The PDK used here is ASAP7 with modified .lib files: the timing, capacitance and power values were changed, while the .lef, .gds and wire RC files are unchanged. All results below are for the modified .lib, and differ from what the original PDK gives.

**src/rtl/regfile_wb_arbiter.sv**
```systemverilog
// Write-port arbiter between ALU writeback and a 1-entry multiplier result buffer,
// with bounded ALU priority and a per-register scoreboard of outstanding multiplies.
module regfile_wb_arbiter #(
  parameter int DATA_W   = 16,
  parameter int MAX_WAIT = 4
) (
  input  logic              clk,
  input  logic              arst_n,
  input  logic              alu_we,
  input  logic [4:0]        alu_waddr,
  input  logic [DATA_W-1:0] alu_wdata,
  output logic              alu_stall,
  input  logic              mul_issue,
  input  logic [4:0]        mul_issue_addr,
  input  logic              mul_valid,
  output logic              mul_ready,
  input  logic [4:0]        mul_waddr,
  input  logic [DATA_W-1:0] mul_wdata,
  input  logic [4:0]        raddr_1,
  input  logic [4:0]        raddr_2,
  output logic              hz_1,
  output logic              hz_2,
  output logic [31:0]       pend_mask,
  output logic              rf_reg_write,
  output logic [4:0]        rf_waddr,
  output logic [DATA_W-1:0] rf_wdata
);

  localparam int WCNT_W = $clog2(MAX_WAIT + 1);
  localparam logic [WCNT_W-1:0] WAIT_LIM = WCNT_W'(MAX_WAIT);

  logic              buf_valid_q, buf_valid_d;
  logic [4:0]        buf_addr_q, buf_addr_d;
  logic [DATA_W-1:0] buf_data_q, buf_data_d;
  logic [WCNT_W-1:0] wait_cnt_q, wait_cnt_d;
  logic [31:0]       pending_q, pending_d;

  logic              starve;
  logic              waw;
  logic              grant_buf;
  logic              grant_alu;
  logic              capture;
  logic [4:0]        win_addr;
  logic [DATA_W-1:0] win_data;

  // Grants are gated by arst_n so every port-facing output idles while reset is held.
  always_comb begin
    starve    = buf_valid_q & (wait_cnt_q >= WAIT_LIM);
    waw       = alu_we & pending_q[alu_waddr] & (alu_waddr != 5'd0);
    grant_buf = arst_n & buf_valid_q & (~alu_we | starve | waw);
    grant_alu = arst_n & alu_we & ~grant_buf & ~waw;
    mul_ready = arst_n & (~buf_valid_q | grant_buf);
    alu_stall = arst_n & alu_we & ~grant_alu;
    capture   = mul_valid & mul_ready;

    win_addr = '0;
    win_data = '0;
    if (grant_buf) begin
      win_addr = buf_addr_q;
      win_data = buf_data_q;
    end else if (grant_alu) begin
      win_addr = alu_waddr;
      win_data = alu_wdata;
    end
    rf_reg_write = (grant_buf | grant_alu) & (win_addr != 5'd0);
    rf_waddr     = win_addr;
    rf_wdata     = win_data;

    hz_1      = pending_q[raddr_1];
    hz_2      = pending_q[raddr_2];
    pend_mask = pending_q;
  end

  always_comb begin
    buf_valid_d = buf_valid_q;
    buf_addr_d  = buf_addr_q;
    buf_data_d  = buf_data_q;
    if (grant_buf) begin
      buf_valid_d = 1'b0;
    end
    if (capture) begin
      buf_valid_d = 1'b1;
      buf_addr_d  = mul_waddr;
      buf_data_d  = mul_wdata;
    end

    if (grant_buf | ~buf_valid_q) begin
      wait_cnt_d = '0;
    end else if (wait_cnt_q < WAIT_LIM) begin
      wait_cnt_d = wait_cnt_q + 1'b1;
    end else begin
      wait_cnt_d = wait_cnt_q;
    end

    // Clear before set so a same-index issue in the drain cycle keeps the bit.
    pending_d = pending_q;
    if (grant_buf) begin
      pending_d[buf_addr_q] = 1'b0;
    end
    if (mul_issue && (mul_issue_addr != 5'd0)) begin
      pending_d[mul_issue_addr] = 1'b1;
    end
    pending_d[0] = 1'b0;
  end

  always_ff @(posedge clk) begin
    if (!arst_n) begin
      buf_valid_q <= 1'b0;
      wait_cnt_q  <= '0;
      pending_q   <= '0;
    end else begin
      buf_valid_q <= buf_valid_d;
      buf_addr_q  <= buf_addr_d;
      buf_data_q  <= buf_data_d;
      wait_cnt_q  <= wait_cnt_d;
      pending_q   <= pending_d;
    end
  end

endmodule

```
**config.mk**
```make
export PLATFORM = asap7
export DESIGN_NAME = regfile_wb_arbiter
export DESIGN_NICKNAME = d
export VERILOG_FILES = /design/src/rtl/regfile_wb_arbiter.sv
export SDC_FILE = /design/constraint.sdc
export NUM_CORES = 1
export LEC_CHECK = 0
export BUFFER_PORTS_ARGS = -buffer_cell BUFx2_ASAP7_75t_R
export CORE_AREA = 1.5 1.5 16.7 10.9
export CORNER = TC
export DETAILED_ROUTE_END_ITERATION = 16
export DIE_AREA = 0 0 18.2 12.4
export GPL_TIMING_DRIVEN = 0
export HOLD_SLACK_MARGIN = 6.0
export PLACE_DENSITY = 0.7
export SLEW_MARGIN = 20
export SYNTH_ARGS = -nofsm -noshare
export SYNTH_HDL_FRONTEND = slang
export SYNTH_SLANG_ARGS = --single-unit
export TC_NLDM_LIB_FILES = /design/modified/asap7sc7p5t_AO_RVT_TT_nldm_211120.lib /design/modified/asap7sc7p5t_INVBUF_RVT_TT_nldm_220122.lib /design/modified/asap7sc7p5t_OA_RVT_TT_nldm_211120.lib /design/modified/asap7sc7p5t_SIMPLE_RVT_TT_nldm_211120.lib /design/modified/asap7sc7p5t_SEQ_RVT_TT_nldm_220123.lib
```
**constraint.sdc**
```tcl
# times in ps, capacitances in fF
create_clock -name clk -period 395 [get_ports clk]
set_clock_uncertainty 5 [all_clocks]
set_input_delay 19.75 -clock clk [delete_from_list [all_inputs] [get_ports clk]]
set_output_delay 19.75 -clock clk [all_outputs]
set_load 5 [all_outputs]
```
**asap7_excerpts/config.mk**
```make
# From asap7/config.mk (excerpt)
# The design's config.mk overrides what is set with ?=.
export DONT_USE_CELLS          = *x1p*_ASAP7* *xp*_ASAP7*
export DONT_USE_CELLS          += SDF* ICG*
export MIN_ROUTING_LAYER       ?= M2
export MIN_CLK_ROUTING_LAYER   ?= M4
export MAX_ROUTING_LAYER       ?= M7
```
**asap7_excerpts/tech.lef**
```lef
# From asap7/lef/asap7_tech_1x_201209.lef (excerpt)
LAYER M1
  TYPE ROUTING ;
  DIRECTION VERTICAL ;
  PITCH 0.036 ;
  WIDTH 0.018 ;
END M1
LAYER M2
  TYPE ROUTING ;
  DIRECTION HORIZONTAL ;
  WIDTH 0.018 ;
  PITCH 0.045 0.036 ;
END M2
LAYER M3
  TYPE ROUTING ;
  DIRECTION VERTICAL ;
  PITCH 0.036 ;
  WIDTH 0.018 ;
END M3
LAYER M4
  TYPE ROUTING ;
  DIRECTION HORIZONTAL ;
  PITCH 0.048 ;
  WIDTH 0.024 ;
END M4
LAYER M5
  TYPE ROUTING ;
  DIRECTION VERTICAL ;
  PITCH 0.048 ;
  WIDTH 0.024 ;
END M5
LAYER M6
  TYPE ROUTING ;
  DIRECTION HORIZONTAL ;
  PITCH 0.064 ;
  WIDTH 0.032 ;
END M6
LAYER M7
  TYPE ROUTING ;
  DIRECTION VERTICAL ;
  PITCH 0.064 ;
  WIDTH 0.032 ;
  TYPE ROUTING ;
  DIRECTION VERTICAL ;
END M7
# From asap7/lef/asap7sc7p5t_28_R_1x_220121a.lef (excerpt)
SITE asap7sc7p5t
  CLASS CORE ;
  SIZE 0.054 BY 0.270 ;
END asap7sc7p5t
```
**asap7_excerpts/setRC.tcl**
```tcl
# From asap7/setRC.tcl (excerpt)
# Resistance in kohm and capacitance in fF, per um of wire. Final timing uses extracted values instead.
set_layer_rc -layer M2 -resistance 4.62311E-02 -capacitance 1.84542E-01
set_layer_rc -layer M3 -resistance 3.63251E-02 -capacitance 1.53955E-01
set_layer_rc -layer M4 -resistance 2.03083E-02 -capacitance 1.89434E-01
set_layer_rc -layer M5 -resistance 1.93005E-02 -capacitance 1.71593E-01
set_layer_rc -layer M6 -resistance 1.18619E-02 -capacitance 1.76146E-01
set_layer_rc -layer M7 -resistance 1.25311E-02 -capacitance 1.47030E-01
set_wire_rc -signal -resistance 3.23151E-02 -capacitance 1.73323E-01
set_wire_rc -clock -resistance 5.13971E-02 -capacitance 1.44549E-01
```
**asap7_excerpts/modified/cells.lib**
```liberty
/* modified .lib (not the original values) */
/* Excerpt of the modified library that the flow read. Cells: for some kinds of gate, the type with
   the most instances after synthesis of the first run. Some cells of the worst setup path after
   synthesis of the first run are included. Some of that path's arcs have their delay table, with
   only the index points near the path's slews and loads. Of an arc's conditions, only those that
   set its delay on the path are kept. The other tables are samples, cut to their first index
   points. All files have the units and conditions of the first. Everything else is left out. */
/* /design/modified/asap7sc7p5t_AO_RVT_TT_nldm_211120.lib (modified) */
library (asap7sc7p5t_AO_RVT_TT_nldm_211120) {
  delay_model : table_lookup;
  capacitive_load_unit (1,ff);
  leakage_power_unit : "1pW";
  time_unit : "1ps";
  voltage_unit : "1V";
  input_threshold_pct_fall : 50;
  input_threshold_pct_rise : 50;
  nom_voltage : 0.7;
  output_threshold_pct_fall : 50;
  output_threshold_pct_rise : 50;
  slew_lower_threshold_pct_fall : 10;
  slew_lower_threshold_pct_rise : 10;
  slew_upper_threshold_pct_fall : 90;
  slew_upper_threshold_pct_rise : 90;
  lu_table_template (delay_template_7x7_x1) {
    variable_1 : input_net_transition;
    variable_2 : total_output_net_capacitance;
  }
  cell (AO21x1_ASAP7_75t_R) {
    area : 0.08748;
    leakage_power () {
      value : 189.279;
    }
    pin (Y) {
      direction : output;
      function : "(A1 * A2) + (B)";
    }
    pin (A1) {
      direction : input;
      capacitance : 0.700592;
    }
    pin (A2) {
      direction : input;
      capacitance : 0.718225;
    }
    pin (B) {
      direction : input;
      capacitance : 0.719129;
    }
  }
  cell (AO32x2_ASAP7_75t_R) {
    area : 0.13122;
    pin (Y) {
      direction : output;
      function : "(A1 * A2 * A3) + (B1 * B2)";
      timing () {
        related_pin : "B2";
        timing_sense : positive_unate;
        timing_type : combinational;
        when : "(A1 * A2 * !A3 * B1)";
        cell_rise (delay_template_7x7_x1) {
          index_1 ("20, 40");
          index_2 ("1.44, 2.88, 5.76, 11.52");
          values ( \
            "38.3423, 43.7548, 52.6186, 67.8957", \
            "43.8475, 49.2898, 58.1424, 73.4384" \
          );
        }
      }
    }
    pin (A1) {
      direction : input;
      capacitance : 0.640583;
    }
    pin (A2) {
      direction : input;
      capacitance : 0.524987;
    }
    pin (A3) {
      direction : input;
      capacitance : 0.584634;
    }
    pin (B1) {
      direction : input;
      capacitance : 0.560025;
    }
    pin (B2) {
      direction : input;
      capacitance : 0.505693;
    }
  }
}
/* /design/modified/asap7sc7p5t_INVBUF_RVT_TT_nldm_220122.lib (modified) */
library (asap7sc7p5t_INVBUF_RVT_TT_nldm_211120) {
  lu_table_template (delay_template_7x7_x1) {
    variable_1 : input_net_transition;
    variable_2 : total_output_net_capacitance;
  }
  cell (BUFx2_ASAP7_75t_R) {
    area : 0.0729;
    leakage_power () {
      value : 201.91;
    }
    pin (Y) {
      direction : output;
      function : "A";
      timing () {
        related_pin : "A";
        timing_sense : positive_unate;
        timing_type : combinational;
        cell_rise (delay_template_7x7_x1) {
          index_1 ("5, 10, 20");
          index_2 ("1.44, 2.88, 5.76");
          values ( \
            "15.2538, 18.2403, 23.6219", \
            "16.855, 19.7787, 25.259", \
            "19.7649, 22.7083, 28.0662" \
          );
        }
      }
    }
    pin (A) {
      direction : input;
      capacitance : 0.528936;
    }
  }
  cell (INVx1_ASAP7_75t_R) {
    area : 0.04374;
    leakage_power () {
      value : 69.0644;
    }
    pin (Y) {
      direction : output;
      function : "!A";
      timing () {
        related_pin : "A";
        timing_sense : negative_unate;
        timing_type : combinational;
        cell_fall (delay_template_7x7_x1) {
          index_1 ("40, 80, 160");
          index_2 ("2.88, 5.76, 11.52, 23.04");
          values ( \
            "29.254, 41.7083, 63.8494, 107.968", \
            "39.504, 56.0996, 80.9631, 125.138", \
            "52.7949, 75.8367, 109.634, 160.044" \
          );
        }
      }
    }
    pin (A) {
      direction : input;
      capacitance : 0.638526;
    }
  }
}
/* /design/modified/asap7sc7p5t_OA_RVT_TT_nldm_211120.lib (modified) */
library (asap7sc7p5t_OA_RVT_TT_nldm_211120) {
  lu_table_template (delay_template_7x7_x1) {
    variable_1 : input_net_transition;
    variable_2 : total_output_net_capacitance;
  }
  power_lut_template (power_template_7x7_x1) {
    variable_1 : input_transition_time;
    variable_2 : total_output_net_capacitance;
  }
  cell (OA211x2_ASAP7_75t_R) {
    area : 0.11664;
    leakage_power () {
      value : 186.966;
    }
    pin (Y) {
      direction : output;
      function : "(A1 * B * C) + (A2 * B * C)";
      internal_power () {
        related_pin : "C";
        when : "(!A1 * A2 * B)";
        rise_power (power_template_7x7_x1) {
          index_1 ("5, 10");
          index_2 ("1.44, 2.88");
          values ( \
            "0.202521, 0.209173", \
            "0.200399, 0.207201" \
          );
        }
      }
    }
    pin (A1) {
      direction : input;
      capacitance : 0.473449;
    }
    pin (A2) {
      direction : input;
      capacitance : 0.501401;
    }
    pin (B) {
      direction : input;
      capacitance : 0.381998;
    }
    pin (C) {
      direction : input;
      capacitance : 0.39232;
    }
  }
  cell (OAI22x1_ASAP7_75t_R) {
    area : 0.1458;
    pin (Y) {
      direction : output;
      function : "(!A1 * !A2) + (!B1 * !B2)";
      timing () {
        related_pin : "A2";
        timing_sense : negative_unate;
        timing_type : combinational;
        when : "(!A1 * B1 * !B2)";
        cell_rise (delay_template_7x7_x1) {
          index_1 ("5, 10, 20");
          index_2 ("0.72, 1.44, 2.88");
          values ( \
            "12.2716, 15.8826, 22.8809", \
            "14.0051, 17.6365, 24.6487", \
            "17.6208, 21.4038, 28.3813" \
          );
        }
      }
    }
    pin (A1) {
      direction : input;
      capacitance : 1.03816;
    }
    pin (A2) {
      direction : input;
      capacitance : 1.17195;
    }
    pin (B1) {
      direction : input;
      capacitance : 0.949386;
    }
    pin (B2) {
      direction : input;
      capacitance : 1.08814;
    }
  }
}
/* /design/modified/asap7sc7p5t_SIMPLE_RVT_TT_nldm_211120.lib (modified) */
library (asap7sc7p5t_SIMPLE_RVT_TT_nldm_211120) {
  lu_table_template (delay_template_7x7_x1) {
    variable_1 : input_net_transition;
    variable_2 : total_output_net_capacitance;
  }
  power_lut_template (power_template_7x7_x1) {
    variable_1 : input_transition_time;
    variable_2 : total_output_net_capacitance;
  }
  cell (AND3x1_ASAP7_75t_R) {
    area : 0.08748;
    leakage_power () {
      value : 131.996;
    }
    pin (Y) {
      direction : output;
      function : "(A * B * C)";
    }
    pin (A) {
      direction : input;
      capacitance : 0.589755;
    }
    pin (B) {
      direction : input;
      capacitance : 0.553015;
    }
    pin (C) {
      direction : input;
      capacitance : 0.55229;
    }
  }
  cell (AND4x2_ASAP7_75t_R) {
    area : 0.11664;
    pin (Y) {
      direction : output;
      function : "(A * B * C * D)";
      timing () {
        related_pin : "C";
        timing_sense : positive_unate;
        timing_type : combinational;
        cell_rise (delay_template_7x7_x1) {
          index_1 ("10, 20");
          index_2 ("1.44, 2.88, 5.76");
          values ( \
            "45.5729, 51.4826, 61.0789", \
            "47.8603, 53.7831, 63.4019" \
          );
        }
      }
    }
    pin (A) {
      direction : input;
      capacitance : 0.594102;
    }
    pin (B) {
      direction : input;
      capacitance : 0.551155;
    }
    pin (C) {
      direction : input;
      capacitance : 0.548683;
    }
    pin (D) {
      direction : input;
      capacitance : 0.565816;
    }
  }
  cell (NAND2x1_ASAP7_75t_R) {
    area : 0.08748;
    leakage_power () {
      value : 162.399;
    }
    pin (Y) {
      direction : output;
      function : "(!A) + (!B)";
      timing () {
        related_pin : "A";
        timing_sense : negative_unate;
        timing_type : combinational;
        cell_rise (delay_template_7x7_x1) {
          index_1 ("5, 10, 20");
          index_2 ("0.72, 1.44, 2.88");
          values ( \
            "9.33939, 12.0072, 17.2105", \
            "10.8833, 13.6386, 18.8246", \
            "14.1756, 16.879, 22.1293" \
          );
        }
      }
      internal_power () {
        related_pin : "B";
        rise_power (power_template_7x7_x1) {
          index_1 ("5, 10");
          index_2 ("0.72, 1.44");
          values ( \
            "0.209407, 0.217737", \
            "0.201168, 0.207695" \
          );
        }
      }
    }
    pin (A) {
      direction : input;
      capacitance : 0.851557;
    }
    pin (B) {
      direction : input;
      capacitance : 0.851685;
    }
  }
  cell (NOR2x1_ASAP7_75t_R) {
    area : 0.08748;
    leakage_power () {
      value : 73.8565;
    }
    pin (Y) {
      direction : output;
      function : "(!A * !B)";
      timing () {
        related_pin : "A";
        timing_sense : negative_unate;
        timing_type : combinational;
        cell_rise (delay_template_7x7_x1) {
          index_1 ("5, 10");
          index_2 ("0.72, 1.44, 2.88");
          values ( \
            "12.2499, 15.953, 23.2483", \
            "14.2345, 17.9669, 25.3" \
          );
        }
      }
    }
    pin (A) {
      direction : input;
      capacitance : 0.86117;
    }
    pin (B) {
      direction : input;
      capacitance : 0.874775;
    }
  }
  cell (OR3x1_ASAP7_75t_R) {
    area : 0.08748;
    leakage_power () {
      value : 109.653;
    }
    pin (Y) {
      direction : output;
      function : "(A) + (B) + (C)";
    }
    pin (A) {
      direction : input;
      capacitance : 0.66249;
    }
    pin (B) {
      direction : input;
      capacitance : 0.619429;
    }
    pin (C) {
      direction : input;
      capacitance : 0.61975;
    }
  }
  cell (OR4x1_ASAP7_75t_R) {
    area : 0.10206;
    pin (Y) {
      direction : output;
      function : "(A) + (B) + (C) + (D)";
      timing () {
        related_pin : "C";
        timing_sense : positive_unate;
        timing_type : combinational;
        cell_rise (delay_template_7x7_x1) {
          index_1 ("40, 80");
          index_2 ("1.44, 2.88, 5.76");
          values ( \
            "30.643, 37.3091, 50.3451", \
            "37.471, 44.2559, 57.3143" \
          );
        }
      }
    }
    pin (A) {
      direction : input;
      capacitance : 0.667716;
    }
    pin (B) {
      direction : input;
      capacitance : 0.618078;
    }
    pin (C) {
      direction : input;
      capacitance : 0.61351;
    }
    pin (D) {
      direction : input;
      capacitance : 0.6353;
    }
  }
  cell (TIELOx1_ASAP7_75t_R) {
    area : 0.04374;
    leakage_power () {
      value : 2.1026;
    }
    pin (L) {
      direction : output;
      function : "0";
    }
  }
}
/* /design/modified/asap7sc7p5t_SEQ_RVT_TT_nldm_220123.lib (modified) */
library (asap7sc7p5t_SEQ_RVT_TT_nldm_220123) {
  lu_table_template (delay_template_7x7) {
    variable_1 : input_net_transition;
    variable_2 : total_output_net_capacitance;
  }
  power_lut_template (passive_power_template_7x1) {
    variable_1 : input_transition_time;
  }
  cell (DFFHQNx1_ASAP7_75t_R) {
    area : 0.2916;
    leakage_power () {
      value : 199.871;
    }
    pin (QN) {
      direction : output;
      function : "IQN";
      timing () {
        related_pin : "CLK";
        timing_sense : non_unate;
        timing_type : rising_edge;
        cell_rise (delay_template_7x7) {
          index_1 ("5, 10");
          index_2 ("1.44, 2.88, 5.76");
          values ( \
            "68.3212, 78.7973, 96.3633", \
            "70.6064, 81.0847, 98.6484" \
          );
        }
      }
    }
    pin (CLK) {
      direction : input;
      capacitance : 0.612409;
      internal_power () {
        when : "(!D * !QN)";
        fall_power (passive_power_template_7x1) {
          index_1 ("5, 10, 20");
          values ( \
            "0.499238, 0.496252, 0.49112" \
          );
        }
      }
    }
    pin (D) {
      direction : input;
      capacitance : 0.72088;
    }
    ff (IQN,IQNN) {
      clocked_on : "CLK";
      next_state : "!D";
    }
  }
}
```
(results with the modified .lib)
[Cells and area after synthesis of the first run, for the excerpt's cell types]
Cells by type
  NAND2x1: count 66, area 5.774 um2
  INVx1: count 62, area 2.712 um2
  OA211x2: count 58, area 6.765 um2
  DFFHQNx1: count 56, area 16.330 um2
  AO21x1: count 51, area 4.461 um2
  OR3x1: count 37, area 3.237 um2
  BUFx2: count 25, area 1.822 um2
  AND3x1: count 19, area 1.662 um2
  NOR2x1: count 11, area 0.962 um2
  AO32x2: count 3, area 0.394 um2
  OAI22x1: count 1, area 0.146 um2
  AND4x2: count 1, area 0.117 um2
  OR4x1: count 1, area 0.102 um2
  TIELOx1: count 1, area 0.044 um2
  types not in the excerpt (20): count 108, area 11.474 um2
  all cells: count 500, area 56.002 um2

[Cell delays on the worst setup path before layout of the first run]
OpenSTA, ideal clock, no wires.
Launch
  kind: reg2out
  clock arrival at the launching flip-flop: 0.0 ps
Arcs
  DFFHQNx1: arc CLK -> QN, edge in and out rise -> rise, input transition 0.0 ps, load capacitance 2.34 fF, arc delay 72.6 ps
  INVx1: arc A -> Y, edge in and out rise -> fall, input transition 43.0 ps, load capacitance 6.41 fF, arc delay 45.3 ps
  AO21x1: arc A1 -> Y, edge in and out fall -> fall, input transition 58.8 ps, load capacitance 0.63 fF, arc delay 40.3 ps
  AO222x2: arc B2 -> Y, edge in and out fall -> fall, input transition 13.0 ps, load capacitance 1.17 fF, arc delay 53.1 ps
  OAI22x1: arc A2 -> Y, edge in and out fall -> rise, input transition 18.1 ps, load capacitance 1.67 fF, arc delay 21.8 ps
  OR3x2: arc C -> Y, edge in and out rise -> rise, input transition 32.5 ps, load capacitance 2.50 fF, arc delay 30.9 ps
  AND4x2: arc C -> Y, edge in and out rise -> rise, input transition 17.1 ps, load capacitance 2.61 fF, arc delay 52.0 ps
  AO32x2: arc B2 -> Y, edge in and out rise -> rise, input transition 27.8 ps, load capacitance 5.60 fF, arc delay 54.3 ps
  OR4x1: arc C -> Y, edge in and out rise -> rise, input transition 40.6 ps, load capacitance 5.00 fF, arc delay 47.0 ps
End of the path
  arrival: 417.3 ps
  data required time: 370.2 ps
  setup slack: -47.0 ps

(results with the modified .lib)
==> qor.csv, run 1 <==
metric;value;unit
status;complete, but fails checks;
failing checks;setup timing;
final setup fails;74;
CTS root buffer;BUFx4;
Warnings, synthesis;1;
asr flop ratio synth;0;%
ratio of cells with drive above 1 in the final layout;57.7;%
syn_area_per_cell;0.112;sq um
crit path max fanout;5;
register area share after synthesis;29.2;%
Post-synth top cells;NAND2x1 (66), INVx1 (62), OA211x2 (58), DFFHQNx1 (56), AO21x1 (51);
Slew Limit Fails;0;
Worst EP required;370;ps
TritonCTS Buffers;5;
DRC violations left;0;
vias in the first global route;5481;
largest net degree at the start of global routing;17;
Crit path buffers/inverters;1;
IO buf count;117;
nets;792;
clk slew on worst S/H paths;30;ps
die height;12.4;um
H-tree depth;2;
Syn Nets;562;
gr ovfl total;0;
CP Capture Type;output port;
clock insertion delay at the later pin of the skew report;56;ps
LEAKAGE;111;nW
CTS sink count;56;
Ant. Diodes;0;
Clk pwr share;20.4;%
Fin. Hold Viols;0;
crit-path cells;NAND2x1 -> OA211x2 -> OA222x2 -> OAI22x1 -> OR3x2 -> AND4x2 -> AO32x2 -> OR4x1 -> BUFx3;
RSZ-0062 raised after global routing;true;
worst hold margin;7.54;ps
Post-Synthesis Cells;500;
final worst slack;-93.1;ps
first-pass GRT wire length;3.03;mm
Via density;7.74;
Routability Congestion;0.594;
power density over the cells;5460;nW/um^2
Starting Density;40.2;%
drt wl/cell;2.61;um
share of the synthesized area in the top cell type;29.2;%
Max-Cap Viols;0;
Max stage delay cell, worst path;DFFHQNx2;
Combinational Power Share;40.6;%
total power;436;uW
Startpoint Class;flip-flop;
Worst EP arrival;463;ps
critical path class;flip-flop to output port;
Worst Hold Class;primary input to flip-flop;
via count;6185;
Layout area overhead;42.7;%
Psw;164;uW
total die area;226;sq um
Max Fclk;2050;MHz
ys flop type;DFFHQNx1;
worst-case clock buffer depth;2;
DRT Pass-1 Iters;4;
minimum period implied by the final worst setup slack;488;ps
Slew headroom;72.9;%
area leader, netlist;DFFHQNx1;
total wire length;2.08;mm
TritonCTS clock tree;done;
register share of total power;39.0;%
post-route ant nets;0;
Initial DRC Count;148;
flops & latches, synth;56;
Cell Int Power;272;uW
final worst-path cycle share;124;%
DPL Wire Length;1.46;mm
cell with the most instances after synthesis;NAND2x1;
family with the most delay on the worst path;compound AO/OA/AOI/OAI gates;
Rows;34;
# IOs;120;
die width;18.2;um
Sw Ratio;37.5;%
largest stage delay on the critical path;95;ps
Synth Cell Area;56.0;sq um
Distinct cells, synth;34;
Core Region;139;sq um
Synth area leaders;DFFHQNx1 (29%), OA211x2 (12%), NAND2x1 (10%);
post-route setup TNS;-3286;ps
VDD IR max;0.00191;V
worst slew pin tran;86.7;ps
total track usage;10.8;%
r2r setup slk;-38;ps
worst min-delay path, stage by stage:
cell and delay (ps):
BUFx2 13, BUFx2 15, BUFx2 15, OA21x2 27
layout by cell type (no fill, tap or decap), types with 5 or more instances in the layout:
master	Yosys	final
AND2x2	10	10
AND3x1	19	18
AND4x1	7	7
AO21x1	51	50
AO32x1	26	8
AO32x2	3	21
AOI21x1	5	5
BUFx2	25	177
BUFx3	4	36
BUFx4	0	5
BUFx6f	1	36
DFFHQNx1	56	53
INVx1	62	55
INVx2	9	17
NAND2x1	66	53
NAND2x2	0	13
NOR2x1	11	11
OA211x2	58	58
OA21x2	25	25
OR3x1	37	37
logic make-up after synthesis:
family | after synthesis | share of synthesized area [%]
compound gates | 176 | 34.0
simple gates | 165 | 26.6
buf+inv | 102 | 10.1
flops | 56 | 29.2
other cells | 1 | 0.0781
cell type report:
| type | instances | area [sq um] |
|---|---|---|
| fill | 734 | 59.4 |
| multi-input combinational | 341 | 35.0 |
| buffer | 31 | 3.19 |
| tie | 1 | 0.0437 |
| clock buffer | 5 | 0.510 |
| timing repair buffer | 223 | 19.3 |
| sequential | 56 | 16.4 |
| inverter | 71 | 3.34 |
| clock inverter | 3 | 0.204 |
| tap | 68 | 1.98 |
worst paths after layout:
kind / cells after the start / endpoint / startpoint
hold reg to reg: 2 / buf_data_q[2] / buf_data_q[2]
setup reg to reg: 10 / pend_mask[5] / pend_mask[3]
hold / removal: 4 / buf_addr_q[4] / mul_waddr[4]
setup / recovery: 9 / rf_reg_write / pend_mask[3]
state kept, by name (all words and copies together), names as in the netlist:
| register | count |
|---|---|
| buf_addr_q | 5 |
| buf_data_q | 16 |
| buf_valid_q | 1 |
| pend_mask | 31 |
| wait_cnt_q | 3 |
stage by stage:
stage | worst slack, ps | std cells | area, sq um | utilization, %
floorplan | -39.5 | 500 | 56.4 | -
global placement | -52.0 | 685 | 66.9 | 48.0
detailed placement | -54.8 | 685 | 66.9 | 48.0
CTS | -89.8 | 790 | 78.4 | 56.3
global route | -101 | 799 | 79.9 | 57.4
finish | -93.1 | 799 | 79.9 | 57.4
metal layers:
metal  global-route usage, %  routed length [um]  vias to the layer above
M1                         -                   -                     2244
M3                      18.9                 862                      629
M6                         0                   2                        0
M5                      3.12                 117                        2
M2                      24.9                 705                     3193
M7                         0                   0                        -
M4                      6.08                 395                      117
power by group through the flow:
stage	clock [mW]	combinational, mW	sequential (mW)
CTS	0.0884	0.170	0.169
detailed placement	0	0.140	0.175
global route	0.0930	0.183	0.171
finish	0.0891	0.177	0.170
floorplan	0	0.108	0.173
global placement	0	0.139	0.174
what timing repair did:
action,in CTS,in global routing
setup buffers,33,7
gates cloned,3,2
endpoints found under the hold margin,24,4
endpoints found under the setup margin,75,76
resized for setup,89,18
hold buffers,61,4
pin swaps,26,18
Note: power is estimated with default switching activity, not from simulation.
==> run 2, diff against run 1 <==
--- a/config.mk
+++ b/config.mk
@@ -12,8 +12,8 @@
 export DIE_AREA = 0 0 18.2 12.4
 export GPL_TIMING_DRIVEN = 0
 export HOLD_SLACK_MARGIN = 6.0
-export PLACE_DENSITY = 0.7
-export SLEW_MARGIN = 20
+export PLACE_DENSITY = 0.67
+export SLEW_MARGIN = 25
 export SYNTH_ARGS = -nofsm -noshare
 export SYNTH_HDL_FRONTEND = slang
 export SYNTH_SLANG_ARGS = --single-unit
==> constraint.sdc (replaced) <==
# times in ps, capacitances in fF
create_clock -name clk -period 524 [get_ports clk]
set_clock_uncertainty 5 [all_clocks]
set_input_delay 26.2 -clock clk [delete_from_list [all_inputs] [get_ports clk]]
set_output_delay 26.2 -clock clk [all_outputs]
set_load 5 [all_outputs]
(results with the modified .lib)
==> run 2 against run 1 <==
The run now ends clean. Utilization fell by 5.3 points. Worst hold slack about the same. Combinational power fell by 37%. Non-clock buffer count decreased by 38. Final area shrank 9.2%. Wire length is 11% lower. Largest cell class unchanged.
==> qor.csv, run 2 (synthesis results as in run 1) <==
metric;value;unit
status;finished clean;
Slew headroom;72.2;%
final worst slack;9.55;ps
Via density;7.70;
post-route ant nets;0;
Slew Limit Fails;0;
vias in the first global route;5023;
crit-path cells;NAND2x1 -> OA211x2 -> AOI21x1 -> AND4x1 -> OR3x2 -> AND4x2 -> BUFx3 -> BUFx4f -> AO32x1 -> BUFx2;
commonest non-fill, non-tap cells in the layout;BUFx2 (189), NAND2x1 (66), INVx1 (60);
crit path max fanout;10;
CP Capture Type;output port;
largest stage delay on the critical path;102;ps
family with the most delay on the worst path;simple AND/OR/NAND/NOR gates;
Worst Hold Class;primary input to flip-flop;
commonest non-fill, non-tap cell in the layout;BUFx2;
die width;18.2;um
minimum period implied by the final worst setup slack;514;ps
CTS root buffer;BUFx4;
ratio of cells with drive above 1 in the final layout;50.1;%
Worst EP required;493;ps
Layout area overhead;29.6;%
drt wl/cell;2.43;um
total wire length;1.85;mm
DRC violations left;0;
post-route setup TNS;0;ps
gr ovfl total;0;
IO buf count;117;
clock insertion delay at the later pin of the skew report;56;ps
clk slew on worst S/H paths;31;ps
Ant. Diodes;0;
Initial DRC Count;158;
VDD IR max;0.00144;V
RSZ-0062 raised after global routing;false;
Max-Cap Viols;0;
critical path class;flip-flop to output port;
Max stage delay cell, worst path;DFFHQNx1;
die height;12.4;um
DRT Pass-1 Iters;4;
post-route cell area;72.6;sq um
TritonCTS Buffers;5;
fillers;782;
Rows;34;
final worst-path cycle share;98.2;%
final setup fails;0;
power density over the cells;4210;nW/um^2
Startpoint Class;flip-flop;
Crit path buffers/inverters;3;
total track usage;9.53;%
first-pass GRT wire length;2.68;mm
TritonCTS clock tree;done;
H-tree depth;2;
area post-placement;66.5;sq um
Place WS;67.0;ps
via count;5863;
Routability Congestion;0.596;
DPL Wire Length;1.44;mm
CTS sink count;56;
Max Fclk;1940;MHz
total die area;226;sq um
Starting Density;40.2;%
worst-case clock buffer depth;2;
LEAKAGE;89.7;nW
max reg flops;31;
Core Region;139;sq um
Worst EP arrival;483;ps
largest net degree at the start of global routing;17;
Fin. Hold Viols;0;
# IOs;120;
worst slew pin tran;89.0;ps
nets;754;
## run 2: stage by stage
step           utilization (%)  power [mW]  hold slack (ps)  cells
2_1_floorplan                -       0.211             29.9    500
3_3_place_gp              47.7       0.235             49.0    685
3_5_place_dp              47.7       0.236             49.2    685
4_1_cts                   50.8       0.304             7.41    741
5_1_grt                   52.1       0.315             6.02    761
6_report                  52.1       0.306             7.56    761
## run 2: metal layers
layer | GRT usage (%) | wire length (um)
M2 | 23.2 | 692
M3 | 16.0 | 744
M4 | 5.22 | 315
M5 | 2.57 | 93
M6 | 0 | 0
M7 | 0 | 0
## run 2: cell type report
| type | count | area, sq um | share of cell area (%) |
|---|---|---|---|
| Buffer | 31 | 2.43 | 3.35 |
| Clock buffer | 5 | 0.510 | 0.703 |
| Clock inverter | 3 | 0.204 | 0.281 |
| Inverter | 71 | 3.27 | 4.50 |
| Multi-Input combinational cell | 341 | 34.0 | 46.8 |
| Sequential cell | 56 | 16.4 | 22.6 |
| Tap cell | 68 | 1.98 | 2.73 |
| Tie cell | 1 | 0.0437 | 0.0603 |
| Timing Repair Buffer | 185 | 13.8 | 19.0 |
## run 2: timing repair
| action | in CTS | in global routing |
|---|---|---|
| pin swaps | 0 | 2 |
| endpoints found under the hold margin | 24 | 0 |
| setup buffers | 1 | 20 |
| setup endpoints to repair | 3 | 11 |
| resized for setup | 0 | 6 |
| hold buffers | 47 | 0 |
## run 2: final timing paths
path,start,end,slack [ps],cells past startpoint
setup / recovery,pend_mask[18],rf_wdata[0],10,10
setup reg to reg,pend_mask[7],pend_mask[11],88,9
hold / removal,arst_n,pend_mask[1],8,4
hold reg to reg,buf_data_q[11],buf_data_q[11],75,2
## run 2: worst reg2reg max path, stage delays in order (launching register included)
cell and delay, ps:
DFFHQNx2 105, NAND2x1 23, OA21x2 28, OA222x2 42, OAI22x1 19, OA31x2 41
OR3x1 38, BUFx3 25, OR3x2 60, OA211x2 46
## run 2: power by group
group          leakage, nW  switching, mW  total, mW  internal (mW)
Sequential            11.0        0.00727      0.127          0.120
Clock                 1.16         0.0479     0.0664         0.0185
Combinational         77.5         0.0602      0.112         0.0520
Total                 89.7          0.115      0.306          0.190
==> run 3, diff against run 2 <==
--- a/config.mk
+++ b/config.mk
@@ -5,14 +5,15 @@
 export SDC_FILE = /design/constraint.sdc
 export NUM_CORES = 1
 export LEC_CHECK = 0
+export ABC_AREA = 1
 export BUFFER_PORTS_ARGS = -buffer_cell BUFx2_ASAP7_75t_R
-export CORE_AREA = 1.5 1.5 16.7 10.9
+export CORE_AREA = 1.5 1.5 18.1 11.7
 export CORNER = TC
 export DETAILED_ROUTE_END_ITERATION = 16
-export DIE_AREA = 0 0 18.2 12.4
+export DIE_AREA = 0 0 19.6 13.2
 export GPL_TIMING_DRIVEN = 0
 export HOLD_SLACK_MARGIN = 6.0
-export PLACE_DENSITY = 0.67
+export PLACE_DENSITY = 0.66
 export SLEW_MARGIN = 25
 export SYNTH_ARGS = -nofsm -noshare
 export SYNTH_HDL_FRONTEND = slang
(results with the modified .lib)
==> run 3 against run 2 <==
Count of clock-buffer cells in the layout stayed put. Largest cell class unchanged. Worst hold slack worse by 1.0 ps. Register-to-register slack better by 54 ps. Total power is 3.7% higher. Area after synthesis is 19% higher. Global-route usage is 0.99 points lower.
==> qor.csv, run 3 <==
metric;value;unit
register area share after synthesis;24.6;%
Max stage delay cell, worst path;DFFHQNx1;
crit-path cells;NAND2x1 -> NAND3x1 -> NAND3x1 -> NAND3x1 -> NAND3x1 -> NAND2x2 -> AOI21x1 -> NAND2x2 -> INVx2 -> BUFx3 -> AO22x2 -> BUFx2;
Startpoint Class;flip-flop;
ratio of cells with drive above 1 in the final layout;33.2;%
H-tree depth;2;
vias in the first global route;5381;
flops & latches, synth;56;
status;finished clean;
gr ovfl total;0;
total track usage;8.55;%
syn_area_per_cell;0.113;sq um
Core Region;166;sq um
Routability Congestion;0.589;
Simple-Gate Fraction of Synth Area;35.4;%
Initial DRC Count;134;
post-route cell area;81.3;sq um
commonest non-fill, non-tap cell in the layout;BUFx2;
post-CTS setup buffer count;0;
Most common cell on crit path;NAND3x1;
Min-Delay Path Depth;5;
Warnings, synthesis;1;
FF-to-FF Start;pend_mask[2];
Post-Synthesis Cells;590;
commonest non-fill, non-tap cells in the layout;BUFx2 (190), INVx1 (98), NAND2x1 (95);
Critical R2R Capture;buf_data_q[7];
CP Capture Type;output port;
XOR/XNOR Fraction of Synth Area;0.483;%
area post-placement;76.8;sq um
share of the synthesized area in the top cell type;24.6;%
area leader, netlist;DFFHQNx1;
final setup fails;0;
Starting Density;40.1;%
asr flop ratio synth;0;%
max reg flops;31;
Slew Limit Fails;0;
Ant. Diodes;0;
hold path start;mul_wdata[1];
Crit path buffers/inverters;3;
worst-case clock buffer depth;2;
# resized after CTS;0;
ys flop type;DFFHQNx1;
CTS root buffer;BUFx4;
Max Fclk;2040;MHz
crit path max fanout;10;
largest net degree at the start of global routing;17;
TritonCTS clock tree;done;
Syn Nets;652;
R2R depth;12;
worst slew pin tran;90.5;ps
die height;13.2;um
Worst Hold Class;primary input to flip-flop;
clk slew on worst S/H paths;32;ps
nets;823;
Post-synth top cells;INVx1 (98), NAND2x1 (95), OR3x1 (76), OAI21x1 (64), DFFHQNx1 (56);
total die area;259;sq um
DRT Pass-1 Iters;4;
post-route ant nets;0;
Layout area overhead;22.3;%
VDD IR max;0.00179;V
CTS sink count;56;
TritonCTS Buffers;5;
family with the most delay on the worst path;simple AND/OR/NAND/NOR gates;
drt wl/cell;2.28;um
die width;19.6;um
Slew headroom;71.7;%
final worst-path cycle share;93.4;%
post-route setup TNS;0;ps
Max-Cap Viols;0;
Hold Path Sink;buf_data_q[1];
Compound-Gate Fraction of Synth Area;28.2;%
DPL Wire Length;1.54;mm
minimum period implied by the final worst setup slack;489;ps
Fin. Hold Viols;0;
total power;317;uW
LEAKAGE;90.5;nW
largest family of logic cells by synthesized area;simple AND/OR/NAND/NOR gates;
critical path class;flip-flop to output port;
total wire length;1.91;mm
first-pass GRT wire length;2.84;mm
Synth Cell Area;66.5;sq um
Via density;7.21;
via count;6020;
DRC violations left;0;
clock insertion delay at the later pin of the skew report;56;ps
IO buf count;112;
power density over the cells;3900;nW/um^2
Distinct cells, synth;31;
RSZ-0062 raised after global routing;false;
post-synthesis adder-cell area fraction;0;%
cell with the most instances after synthesis;INVx1;
largest stage delay on the critical path;105;ps
worst hold margin;6.52;ps
r2r setup slk;143;ps
Worst EP arrival;458;ps
# IOs;120;
Rows;37;
Synth area leaders;DFFHQNx1 (25%), NAND2x1 (13%), OAI21x1 (11%);
Worst EP required;493;ps
==> run 3: changes by cell type in the layout (fill, tap and decap cells not counted), moves of 20 or more <==
cell,before,now
NAND3x1,2,40
AO32x1,26,6
OA211x2,58,6
AOI21x1,5,34
INVx1,60,98
OAI21x1,2,64
NAND2x1,66,95
OR3x1,37,76
AO21x1,51,11
==> run 3: worst max-delay path by stage <==
stage / slack [ps] / cells after the start / from / end
after detailed placement: 105 / 12 / pend_mask[2] / rf_wdata[12]
after global placement: 110 / 12 / pend_mask[2] / rf_wdata[12]
after global routing: 18 / 12 / pend_mask[2] / rf_wdata[12]
final: 35 / 12 / pend_mask[2] / rf_wdata[11]
after floorplan: 131 / 11 / pend_mask[1] / rf_reg_write
after CTS: 37 / 12 / pend_mask[2] / rf_wdata[12]
==> run 3: what timing repair did <==
item / in CTS / in global routing
setup endpoints to repair: 0 / 0
hold buffers: 47 / 5
endpoints found under the hold margin: 30 / 5
==> run 3: through the flow <==
step | instances | setup WS (ps) | utilization (%)
4_1_cts | 830 | 36.6 | 48.9
6_report | 835 | 34.6 | 49.1
3_3_place_gp | 776 | 110 | 46.4
3_5_place_dp | 776 | 105 | 46.4
2_1_floorplan | 590 | 131 | -
5_1_grt | 835 | 17.6 | 49.1
==> run 3: worst reg2reg max path, stage by stage (launching register included) <==
cell,delay (ps)
DFFHQNx1,108
NAND2x1,20
NAND3x1,15
NAND3x1,12
NAND3x1,18
NAND3x1,18
NAND2x2,17
NAND2x1,17
AO21x1,37
NAND2x1,28
BUFx2,43
NAND2x1,16
OAI21x1,12
==> run 3: layout make-up <==
class	count	area, sq um
buffer	35	2.97
clock buffer	5	0.510
clock inverter	2	0.175
fill	886	84.3
inverter	101	4.53
multi-input combinational	397	42.6
sequential	56	16.3
tap	74	2.16
tie	1	0.0437
timing repair buffer	164	12.0
==> run 3: layer usage <==
layer / up-vias / share of wire [%] / global-route usage, % / wire length (um)
M6: 0 / 0 / 0 / 0
M1: 2299 / - / - / -
M7: - / 0 / 0 / 0
M4: 104 / 11 / 2.02 / 205
M5: 0 / 4.4 / 2.34 / 84
M2: 3165 / 42 / 22.6 / 803
M3: 452 / 43 / 14.9 / 813
==> run 3: cell families after synthesis <==
logic type / Yosys count
AND/OR/NAND/NOR: 233
AO/OA/AOI/OAI: 162
buffers and inverters: 136
flip-flops: 56
XOR/XNOR: 2
other: 1
==> run 3: power by group <==
part           switching [mW]  leakage [nW]  internal [mW]
clock network          0.0472          1.16         0.0183
registers             0.00536          10.9          0.120
logic                  0.0789          78.5         0.0467
total                   0.131          90.5          0.185
